<file path="src/rtl/mult_sched.sv">
// Two-channel round-robin scheduler in front of a shared Booth multiplier.
// Optional WAIT watchdog is enabled with `define MULT_SCHED_TIMEOUT_EN.
module mult_sched #(
  parameter int M_BITS         = 12,
  parameter int N_BITS         = 8,
  parameter int TIMEOUT_CYCLES = 15
) (
  input  logic                     clk,
  input  logic                     rst,
  input  logic [1:0]               req,
  input  logic [M_BITS-1:0]        mpd0,
  input  logic [M_BITS-1:0]        mpd1,
  input  logic [N_BITS-1:0]        mpr0,
  input  logic [N_BITS-1:0]        mpr1,
  output logic [1:0]               gnt,
  output logic [1:0]               done,
  output logic [M_BITS+N_BITS-1:0] prod,
  output logic                     err,
  output logic                     sched_busy,
  output logic                     mult_start,
  output logic [M_BITS-1:0]        mult_mpd,
  output logic [N_BITS-1:0]        mult_mpr,
  input  logic                     mult_busy,
  input  logic [M_BITS+N_BITS-1:0] mult_prod
);

  localparam int P_BITS = M_BITS + N_BITS;

  if (N_BITS > M_BITS || TIMEOUT_CYCLES < 1) begin : g_bad_cfg
    $error("mult_sched: invalid parameters");
  end

  typedef enum logic [1:0] {
    IDLE,
    ISSUE,
    WAIT,
    DONE
  } state_t;

  state_t state;
  logic   last;
  logic   cur;
  logic   pick;
  logic   tmo;

  // Tie goes to the channel not served last; a lone requester wins.
  assign pick = req[1] & (~req[0] | ~last);

  always_comb begin
    gnt = 2'b00;
    if (!rst && state == IDLE && req != 2'b00) begin
      gnt = pick ? 2'b10 : 2'b01;
    end
  end

`ifdef MULT_SCHED_TIMEOUT_EN
  localparam int TW = $clog2(TIMEOUT_CYCLES + 1);

  logic [TW-1:0] tcnt;

  assign tmo = (tcnt == TW'(TIMEOUT_CYCLES));

  always_ff @(posedge clk) begin
    if (rst || state != WAIT) begin
      tcnt <= '0;
    end else if (!tmo) begin
      tcnt <= tcnt + TW'(1);
    end
  end
`else
  assign tmo = 1'b0;
  assign err = 1'b0;
`endif

  always_ff @(posedge clk) begin
    if (rst) begin
      state      <= IDLE;
      last       <= 1'b1;
      cur        <= 1'b0;
      mult_mpd   <= '0;
      mult_mpr   <= '0;
      mult_start <= 1'b0;
      sched_busy <= 1'b0;
      done       <= 2'b00;
      prod       <= '0;
`ifdef MULT_SCHED_TIMEOUT_EN
      err        <= 1'b0;
`endif
    end else begin
      mult_start <= 1'b0;
      done       <= 2'b00;
      prod       <= '0;
`ifdef MULT_SCHED_TIMEOUT_EN
      err        <= 1'b0;
`endif
      unique case (state)
        IDLE: begin
          if (gnt != 2'b00) begin
            cur        <= pick;
            mult_mpd   <= pick ? mpd1 : mpd0;
            mult_mpr   <= pick ? mpr1 : mpr0;
            mult_start <= 1'b1;
            sched_busy <= 1'b1;
            state      <= ISSUE;
          end
        end
        // Core busy is not meaningful until it has loaded the start.
        ISSUE: begin
          state <= WAIT;
        end
        WAIT: begin
          if (!mult_busy) begin
            prod  <= mult_prod;
            done  <= cur ? 2'b10 : 2'b01;
            state <= DONE;
          end else if (tmo) begin
            prod  <= P_BITS'(0);
            done  <= cur ? 2'b10 : 2'b01;
`ifdef MULT_SCHED_TIMEOUT_EN
            err   <= 1'b1;
`endif
            state <= DONE;
          end
        end
        DONE: begin
          last       <= cur;
          sched_busy <= 1'b0;
          state      <= IDLE;
        end
        default: begin
          state <= IDLE;
        end
      endcase
    end
  end

endmodule

</file>
<file path="config.mk">
export PLATFORM = asap7
export DESIGN_NAME = mult_sched
export DESIGN_NICKNAME = d
export VERILOG_FILES = /design/src/rtl/mult_sched.sv
export SDC_FILE = /design/constraint.sdc
export NUM_CORES = 1
export LEC_CHECK = 0
export ABC_CLOCK_PERIOD_IN_PS = 460
export BUFFER_PORTS_ARGS = -buffer_cell BUFx4_ASAP7_75t_R
export CAP_MARGIN = 20
export CORE_MARGIN = 3
export CORE_UTILIZATION = 51
export CORNER = TC
export DETAILED_ROUTE_END_ITERATION = 16
export PLACE_DENSITY_LB_ADDON = 0.3
export SYNTH_ARGS = -nofsm -noshare
export SYNTH_HDL_FRONTEND = slang
export SYNTH_SLANG_ARGS = --single-unit
</file>
<file path="constraint.sdc">
# times in ps, capacitances in fF
create_clock -name clk -period 460 [get_ports clk]
set_input_delay 92 -clock clk [delete_from_list [all_inputs] [get_ports clk]]
set_output_delay 92 -clock clk [all_outputs]
set_load 5 [all_outputs]
</file>
# Word-level counts from Yosys, hierarchy flattened
# Index checks and enable logic that the tools add are counted.
# W data, S select, Z words.
[word_totals] output_inout_bits=47 wordCells=43 register_bits=48 in_bits=65
[op_classes] muxes=11 eq_ne=5 bitwise_logic=6 n_reduce_logical=12
[ops] cell="$mux W12" count=1
[ops] cell="$mux W2" count=5
[ops] cell="$mux W8" count=1
[ops] cell="$pmux W2 S4" count=1
[ops] cell="$reduce_and A2 Y1" count=3
[ops] cell="$reduce_bool A2 Y1" count=3
[ops] cell="$eq A2 B2 Y1 const B" count=2
[ops] cell="$not A1 Y1" count=4
[ops] cell="$reduce_or A3 Y1" count=1
[ops] cell="$eq A2 B1 Y1 const B" count=1
[ops] cell="$logic_and A1 B1 Y1" count=2
[ops] cell="$logic_not A2 Y1" count=1
[ops] cell="$mux W1" count=2
[ops] cell="$ne A2 B1 Y1 const B" count=1
[ops] cell="$ne A2 B2 Y1 const B" count=1
[ops] cell="$pmux W1 S2" count=1
[ops] cell="$reduce_or A2 Y1" count=1
[ops] cell="$and A1 B1 Y1" count=1
[ops] cell="$logic_not A1 Y1" count=1
[ops] cell="$or A1 B1 Y1" count=1

# Logic depth before layout (Yosys ltp)
# Gate-level depths: netlist (run 1).
[logic_depth] word_depth=8 ltp_mapped=7 mapped_depth_nobuf=4

# Worst setup path before layout (run 1)
# OpenSTA, ideal clock, no wires.
[synth_timing] path_kind="input to output" start="input rst" end="output gnt[1]" arrival_time_ps=207.8 required_ps=368.0 setup_slack_ps=160.2 path_buffers=2 path_stages=5 cell_sequence="BUFx6f -> INVx2 -> AND3x1 -> OA211x2 -> BUFx3"
[synth_between] elab_chain_cells=4
[synth_rtl] element="start: declaration" line="9" source="input logic rst,"
[synth_rtl] element="$logic_not A1 Y1" line="51" source="if (!rst && state == IDLE && req != 2'b00) begin"
[synth_rtl] element="$logic_and A1 B1 Y1 (2 in series)" line="51"
[synth_rtl] element="$mux W2" line="51"
[synth_rtl] element="end: declaration" line="15" source="output logic [1:0] gnt,"
# No other way between the ends.

# Final worst setup path (run 1)
[layout_timing] start="register last" end="output gnt[0]"
[layout_between] elab_chain_cells=5
[layout_rtl] element="start: declaration" line="41" source="logic last;"
[layout_rtl] element="start signal: assignment" line="126" source="last <= cur;"
[layout_rtl] element="$not A1 Y1" line="47" source="assign pick = req[1] & (~req[0] | ~last);"
[layout_rtl] element="$or A1 B1 Y1" line="47"
[layout_rtl] element="$and A1 B1 Y1" line="47"
[layout_rtl] element="$mux W2" line="52" source="gnt = pick ? 2'b10 : 2'b01;"
[layout_rtl] element="$mux W2" line="51"
# No other way between the ends.

==> impl_metrics.ini, run 1 <==
[final_layout]
drive_gt1_frac = 0.542
finalNonFillerCells = 377
multi_input_area_um2 = 11.3
register_area_um2 = 14.0
syn2layout_area_growth_pct = 42.3
diodes = 0
n_fill_cell = 268
final_cell_area_um2 = 41.7
final_nets = 387

[timing]
rsz0062_at_grt = no
fin_crit_sh = 0.818
worstMarginPinSlew_ps = 143
fin_setup_tns_ps = 0
hold_viol_final = 0
setup_viol = 0
period_minus_slack_ps = 376
relSlewSlack = 0.553
fmax_mhz = 2660
skew_ps = 6.74
slew_viol_final = 0
finalWorstSetupSlack_ps = 83.6

[drt]
vias = 2203
viasPerCell = 5.84
post-route-drc-count = 0
drt.antenna.violating_nets = 0
wirelength_um = 829
drtIter0Drc = 100
dr.pass1.iters = 4
wl_per_cell_um = 2.20

[worst_setup_path]
rr_endpoint = state[0]
slowest_delay_ps = 104
r2r-start = state[1]
path_class = flip-flop to output pin
crit_family = flip-flops
r2r_slack_ps = 215
path_depth = 3
crit_path_max_fanout = 16
crit_path_end_kind = output pin
startpoint = last
arrival_ps = 284
path_cells = NAND2x1 > AND3x1 > BUFx4
worstRegToRegCells = 3
crit_path_end = gnt[0]
required_ps = 368
start_kind = flip-flop
crit_buf_inv = 1
critPathSlowestCell = DFFHQNx1

[clock_network]
cts_made_buffers = 5
cts_setup_buffers = 0
postCtsHoldBufs = 0
post_cts_resized = 0
h-tree-depth = 2
cts-root-buf = BUFx2
clk_pin_slew_ps = 46
cts_sinks = 48
insertion_delay_ps = 57
clockBufferDepth = 2
cts_tree = built

[yosys]
synth_cell_types = 25
ys_warn_count = 1
synth_area_um2 = 29.3
ys_ff_latch = 48
syn_inst = 220
ys_seq_area_frac = 0.478
yosys.area.top_type_share = 0.478
synth_nets = 285
syn_avg_cell_area_um2 = 0.133
synth_area_leader_cell = DFFHQNx1
synthTopCellsByArea = DFFHQNx1, AND2x2, INVx1

[min_path]
hp-class = input port to flip-flop

[power_and_ir_drop]
p_leak_nw = 42.7
p_per_area_nw_per_um2 = 8580
irDropWorstVdd_mv = 2.80

[grt]
overflow = 0
grt_util_all_layers = 0.0540
grt_pass1_wl_um = 1200
grt_max_degree = 28
first_global_vias = 2303

[floorplanning]
start_util = 0.536
core_area_um2 = 54.7
ios = 112
die_y_um = 13.6
die_w_um = 13.6
dieArea_um2 = 184
rows = 27

[place]
place.port_buffers = 110
hpwl_um = 716
dpl-instance-area_um2 = 40.3
dp.cells = 369
place_ws_ps = 91.8
gp_congestion = 0.496

[run_status]
status = finished, final reports clean

[run]
drv_cap = 0
==> power breakdown <==
| part | internal [mW] | switching (mW) |
|---|---|---|
| clock | 0.0580 | 0.0407 |
| combinational | 0.0523 | 0.0514 |
| sequential | 0.146 | 0.00966 |
| total | 0.256 | 0.102 |
==> state kept, by name (all words and copies together) (netlist names) <==
name        count
cur             1
mult_start      1
state           2
mult_mpr        8
last            1
sched_busy      1
mult_mpd       12
done            2
prod           20
==> cell families after synthesis <==
kind of cell,after synthesis,share of synthesized area
AOI/OAI and AO/OA,50,0.184
other,1,0.00149
and+or+nand+nor,55,0.197
buffers and inverters,65,0.135
xor gates and xnor gates,1,0.00547
DFF,48,0.478
==> metal layers <==
metal,global-route usage,wire (um)
M7,0,0
M6,0,0
M5,0.0539,141
M4,0.0405,126
M3,0.0947,326
M2,0.0820,233
==> how the worst min path moves through the flow <==
stage	slack [ps]	startpoint	endpoint	depth (start not counted)
after CTS	53	mult_prod[1]	prod[1]	2
after detailed placement	68	cur	done[0]	1
after global placement	68	cur	done[0]	1
after floorplan	65	cur	done[0]	1
final	53	mult_prod[19]	prod[19]	2
after global routing	49	mult_prod[3]	prod[3]	2
==> area by class of cell <==
class	count	area share
tie	1	0.00105
clock buffer	8	0.0325
timing repair buffer	110	0.269
multi-input combinational	106	0.271
sequential	48	0.336
inverter	50	0.0528
tap	54	0.0378
==> synth_stat cells <==
| library cell | count |
|---|---|
| AND2x2 | 31 |
| AND3x1 | 2 |
| AND4x1 | 1 |
| AND4x2 | 1 |
| AO21x1 | 21 |
| AO21x2 | 5 |
| AO221x1 | 8 |
| AO32x1 | 1 |
| BUFx12f | 2 |
| BUFx2 | 7 |
| BUFx3 | 2 |
| BUFx4f | 1 |
| BUFx6f | 3 |
| DFFHQNx1 | 48 |
| INVx1 | 49 |
| INVx2 | 1 |
| NAND2x1 | 2 |
| NOR2x1 | 2 |
| NOR3x1 | 12 |
| OA211x2 | 14 |
| OAI21x1 | 1 |
| OR2x2 | 3 |
| OR2x4 | 1 |
| TIELOx1 | 1 |
| XOR2x2 | 1 |
==> cell usage in the layout, fill, tap and decap left out, types with 2 or more instances in the layout <==
master | synthesis | layout
OR2x2 | 3 | 3
OA211x2 | 14 | 14
AND3x1 | 2 | 2
BUFx24 | 0 | 2
NOR2x1 | 2 | 2
BUFx2 | 7 | 5
DFFHQNx1 | 48 | 48
NAND2x1 | 2 | 2
AND2x2 | 31 | 31
INVx1 | 49 | 49
NOR3x1 | 12 | 12
AO21x2 | 5 | 5
AO221x1 | 8 | 8
BUFx4 | 0 | 110
AO21x1 | 21 | 21
==> stage by stage <==
step,power [mW],utilization,hold WS (ps)
after detailed placement,0.266,0.737,68.4
after floorplan,0.231,-,65.5
after global routing,0.368,0.762,49.2
after global placement,0.265,0.737,67.5
after CTS,0.360,0.762,52.9
final,0.358,0.762,53.1
Note: power is estimated with default switching activity, not from simulation.
==> run 2, diff against run 1 <==
- ABC_CLOCK_PERIOD_IN_PS: 460 -> 384
- CORE_UTILIZATION: 51 -> 47
- clock period: 460 -> 384 ps (I/O delays scaled with it)
==> impl_metrics.ini, run 2 (synthesis gave the netlist of run 1 again) <==
[final_layout]
register_area_um2 = 14.0
final_cell_mix = BUFx4, INVx1, DFFHQNx1
regMostFlops = prod
multi_input_area_um2 = 11.3
syn2layout_area_growth_pct = 42.4
largest_reg_flops = 20
n_fill_cell = 309
diodes = 0
final_common_cell = BUFx4
final_nets = 390
biggestRegsByFlops = prod x20, mult_mpd x12, mult_mpr x8
drive_gt1_frac = 0.546

[floorplanning]
die_w_um = 13.9
ios = 112
die_y_um = 13.9
dieArea_um2 = 193
rows = 28
start_util = 0.495
core_area_um2 = 59.2

[worst_setup_path]
slowest_delay_ps = 76
required_ps = 307
crit_path_frequent_cell = AND3x1
path_cells = AND3x1 > AND3x1 > BUFx4
crit_path_end_kind = output pin
critPathSlowestCell = DFFHQNx1
path_depth = 3
worstRegToRegCells = 3
start_kind = flip-flop
crit_path_max_fanout = 9
arrival_ps = 260
crit_buf_inv = 1
crit_family = simple AND/OR/NAND/NOR gates
path_class = flip-flop to output pin

[drt]
viasPerCell = 5.66
vias = 2162
drtIter0Drc = 43
drt.antenna.violating_nets = 0
wirelength_um = 820
dr.pass1.iters = 4
post-route-drc-count = 0
wl_per_cell_um = 2.15

[timing]
hold_viol_final = 0
setup_viol = 0
period_minus_slack_ps = 336
skew_ps = 5.05
hold_slack_ps = 38.9
fin_crit_sh = 0.876
worstMarginPinSlew_ps = 140
relSlewSlack = 0.563
fmax_mhz = 2970
fin_setup_tns_ps = 0
slew_viol_final = 0
rsz0062_at_grt = no

[run]
drv_cap = 0

[place]
hpwl_um = 721
place.port_buffers = 110
gp_congestion = 0.496

[run_status]
status = finished, final reports clean

[power_and_ir_drop]
swShare = 0.293
clkPwrFrac = 0.241
p_int_mw = 0.289
power_switching_mw = 0.120
irDropWorstVdd_mv = 3.49
p_per_area_nw_per_um2 = 9790
p_comb_frac = 0.307
p_leak_nw = 42.6
power.share.sequential = 0.452

[clock_network]
cts_tree = built
postCtsHoldBufs = 0
cts_made_buffers = 5
clockBufferDepth = 2
cts-root-buf = BUFx2
post_cts_resized = 0
cts_sinks = 48
clk_pin_slew_ps = 44
h-tree-depth = 2
insertion_delay_ps = 56
cts_setup_buffers = 0

[grt]
grt_util_all_layers = 0.0512
grt_max_degree = 28
overflow = 0
first_global_vias = 2218
grt_pass1_wl_um = 1210

[min_path]
hp-class = input port to flip-flop
worstHoldPathCells = 2
-- run 2: worst paths after layout --
kind / start / slack [ps] / to
worst max-delay path: state[1] / 48 / gnt[0]
worst min-delay path: mult_prod[13] / 39 / prod[13]
worst max register to register: state[1] / 139 / state[0]
worst min register to register: cur / 62 / done[0]
-- run 2: worst register-to-register path, stage delays in order (launching register included) --
cell      delay [ps]
DFFHQNx1          76
INVx1             16
AND4x1            87
OR2x4             54
-- run 2: power by group through the flow --
stage / logic, mW / registers (mW) / clock network (mW)
after floorplan: 0.0855 / 0.191 / 0
after global placement: 0.126 / 0.192 / 0
after detailed placement: 0.127 / 0.192 / 0
after CTS: 0.127 / 0.185 / 0.0999
after global routing: 0.132 / 0.186 / 0.104
final: 0.125 / 0.185 / 0.0984
-- run 2: routing by layer --
| metal | vias up | routed length (um) | global-route usage |
|---|---|---|---|
| M3 | 146 | 289 | 0.0764 |
| M4 | 84 | 128 | 0.0433 |
| M6 | 0 | 0 | 0 |
| M5 | 4 | 173 | 0.0625 |
| M1 | 902 | - | - |
| M7 | - | 0 | 0 |
| M2 | 1026 | 228 | 0.0788 |
-- run 2: metrics by stage --
stage | area [um^2] | utilization | instances | setup slack (ps) | power (mW)
2_1_floorplan | 29.3 | - | 220 | 115 | 0.277
3_3_place_gp | 40.7 | 0.687 | 374 | 78.6 | 0.318
3_5_place_dp | 40.7 | 0.687 | 374 | 75.1 | 0.319
4_1_cts | 41.7 | 0.705 | 382 | 46.5 | 0.412
5_1_grt | 41.7 | 0.705 | 382 | 37.7 | 0.421
6_report | 41.7 | 0.705 | 382 | 47.6 | 0.409
-- run 2: area by class of cell --
class                   instances  area share
clock buffers                   7      0.0241
flip-flops and latches         48       0.335
inverters                      50      0.0527
well taps                      56      0.0391
multi-input cells             106       0.271
clock inverters                 1     0.00175
repair buffers                113       0.275
tie cells                       1     0.00105
==> run 3, diff against run 2 <==
- CELL_PAD_IN_SITES_DETAIL_PLACEMENT: not set -> 2
- CELL_PAD_IN_SITES_GLOBAL_PLACEMENT: not set -> 2
- CORE_UTILIZATION: 47 -> 28
==> impl_metrics.ini, run 3 (synthesis gave the netlist of run 1 again) <==
[run_status]
status = finished, final reports clean

[clock_network]
cts_sinks = 48
clockBufferDepth = 2
clk_pin_slew_ps = 47
cts-root-buf = BUFx2
cts_setup_buffers = 0
insertion_delay_ps = 58
cts_tree = built
post_cts_resized = 0
cts_made_buffers = 5
postCtsHoldBufs = 0
h-tree-depth = 2

[floorplanning]
core_area_um2 = 102
ios = 112
die_w_um = 16.2
die_y_um = 16.2
start_util = 0.287
rows = 37
dieArea_um2 = 263

[min_path]
hp-class = input port to flip-flop

[drt]
wirelength_um = 924
post-route-drc-count = 0
wl_m3_um = 347
drt.antenna.violating_nets = 0
drtIter0Drc = 45
viasPerCell = 5.48
wl_m2_um = 295
wl_per_cell_um = 2.31
dr.pass1.iters = 4
vias = 2191
dr_wl_m4_um = 126

[timing]
hold_slack_ps = 37.2
fin_crit_sh = 0.893
fmax_mhz = 2920
period_minus_slack_ps = 343
setup_viol = 0
skew_ps = 7.14
worstMarginPinSlew_ps = 152
slew_viol_final = 0
fin_setup_tns_ps = 0
relSlewSlack = 0.524
rsz0062_at_grt = no
hold_viol_final = 0

[worst_setup_path]
slowest_delay_ps = 78
crit_path_end_kind = output pin
r2r_slack_ps = 132
arrival_ps = 266
required_ps = 307
path_class = flip-flop to output pin
crit_path_max_fanout = 9
crit_path_frequent_cell = AND3x1
path_cells = AND3x1 > AND3x1 > BUFx4
start_kind = flip-flop
critPathSlowestCell = DFFHQNx1

[grt]
overflow = 0
grt_util_all_layers = 0.0422
first_global_vias = 2340
grt_pass1_wl_um = 1350
grt_max_degree = 28

[final_layout]
syn2layout_area_growth_pct = 42.8
final_cell_mix = BUFx4, INVx1, DFFHQNx1
biggestRegsByFlops = prod x20, mult_mpd x12, mult_mpr x8
drive_gt1_frac = 0.546
diodes = 0
regMostFlops = prod
final_common_cell = BUFx4
largest_reg_flops = 20
finalNonFillerCells = 400
final_nets = 390
n_fill_cell = 636

[power_and_ir_drop]
irDropWorstVdd_mv = 1.94
p_per_area_nw_per_um2 = 9120
p_leak_nw = 41.8
power.total_mw = 0.381

[place]
dp.cells = 392
hpwl_um = 801
place.port_buffers = 110
gp_congestion = 0.499

[run]
drv_cap = 0
[run 3: cell count changes in the layout (fill, tap and decap cells not counted)]
cell    previous run  this run
BUFx10             1         0
BUFx24             1         0
BUFx4f             0         1
INVx5              0         1
[run 3: power breakdown]
group          leakage (nW)  internal [mW]  total (mW)  switching [mW]
logic                  30.5         0.0634       0.126          0.0626
registers              10.7          0.175       0.185          0.0105
clock network         0.682         0.0209      0.0703          0.0494
[run 3: area by class of cell]
cell class / count / area [um^2] / area share
inverters: 50 / 2.20 / 0.0526
flip-flops and latches: 48 / 14.0 / 0.334
multi-input cells: 106 / 11.3 / 0.270
well taps: 74 / 2.16 / 0.0516
tie cells: 1 / 0.0437 / 0.00105
clock inverters: 2 / 0.175 / 0.00418
repair buffers: 113 / 11.5 / 0.275
clock buffers: 6 / 0.481 / 0.0115
[run 3: worst max-delay path: cells and delay by family, from the launching register on]
kind	cells	cell delay (ps)
buffers and inverters	1	43
AND/OR/NAND/NOR	2	85
flip-flops	1	78
[run 3: path summary, 6_finish.rpt]
path            startpoint           to  depth (start not counted)
min reg2reg            cur      done[0]                          1
max reg2reg       state[0]  mult_mpd[6]                          3
min          mult_prod[14]     prod[14]                          2
max               state[0]       gnt[0]                          3
[run 3: layer usage]
| layer | part of all wire | up-vias | GRT usage |
|---|---|---|---|
| M4 | 0.14 | 75 | 0.0332 |
| M5 | 0.17 | 0 | 0.0411 |
| M2 | 0.32 | 1081 | 0.0673 |
| M1 | - | 902 | - |
| M3 | 0.38 | 133 | 0.0709 |
| M6 | 0 | 0 | 0 |
| M7 | 0 | - | 0 |
[run 3: per-stage QoR]
step | setup slack [ps] | area, um^2 | util
2_1_floorplan | 115 | 29.3 | -
5_1_grt | 27.6 | 41.8 | 0.410
3_3_place_gp | 73.9 | 41.2 | 0.404
6_report | 41.0 | 41.8 | 0.410
3_5_place_dp | 72.7 | 41.2 | 0.404
4_1_cts | 38.6 | 41.8 | 0.410
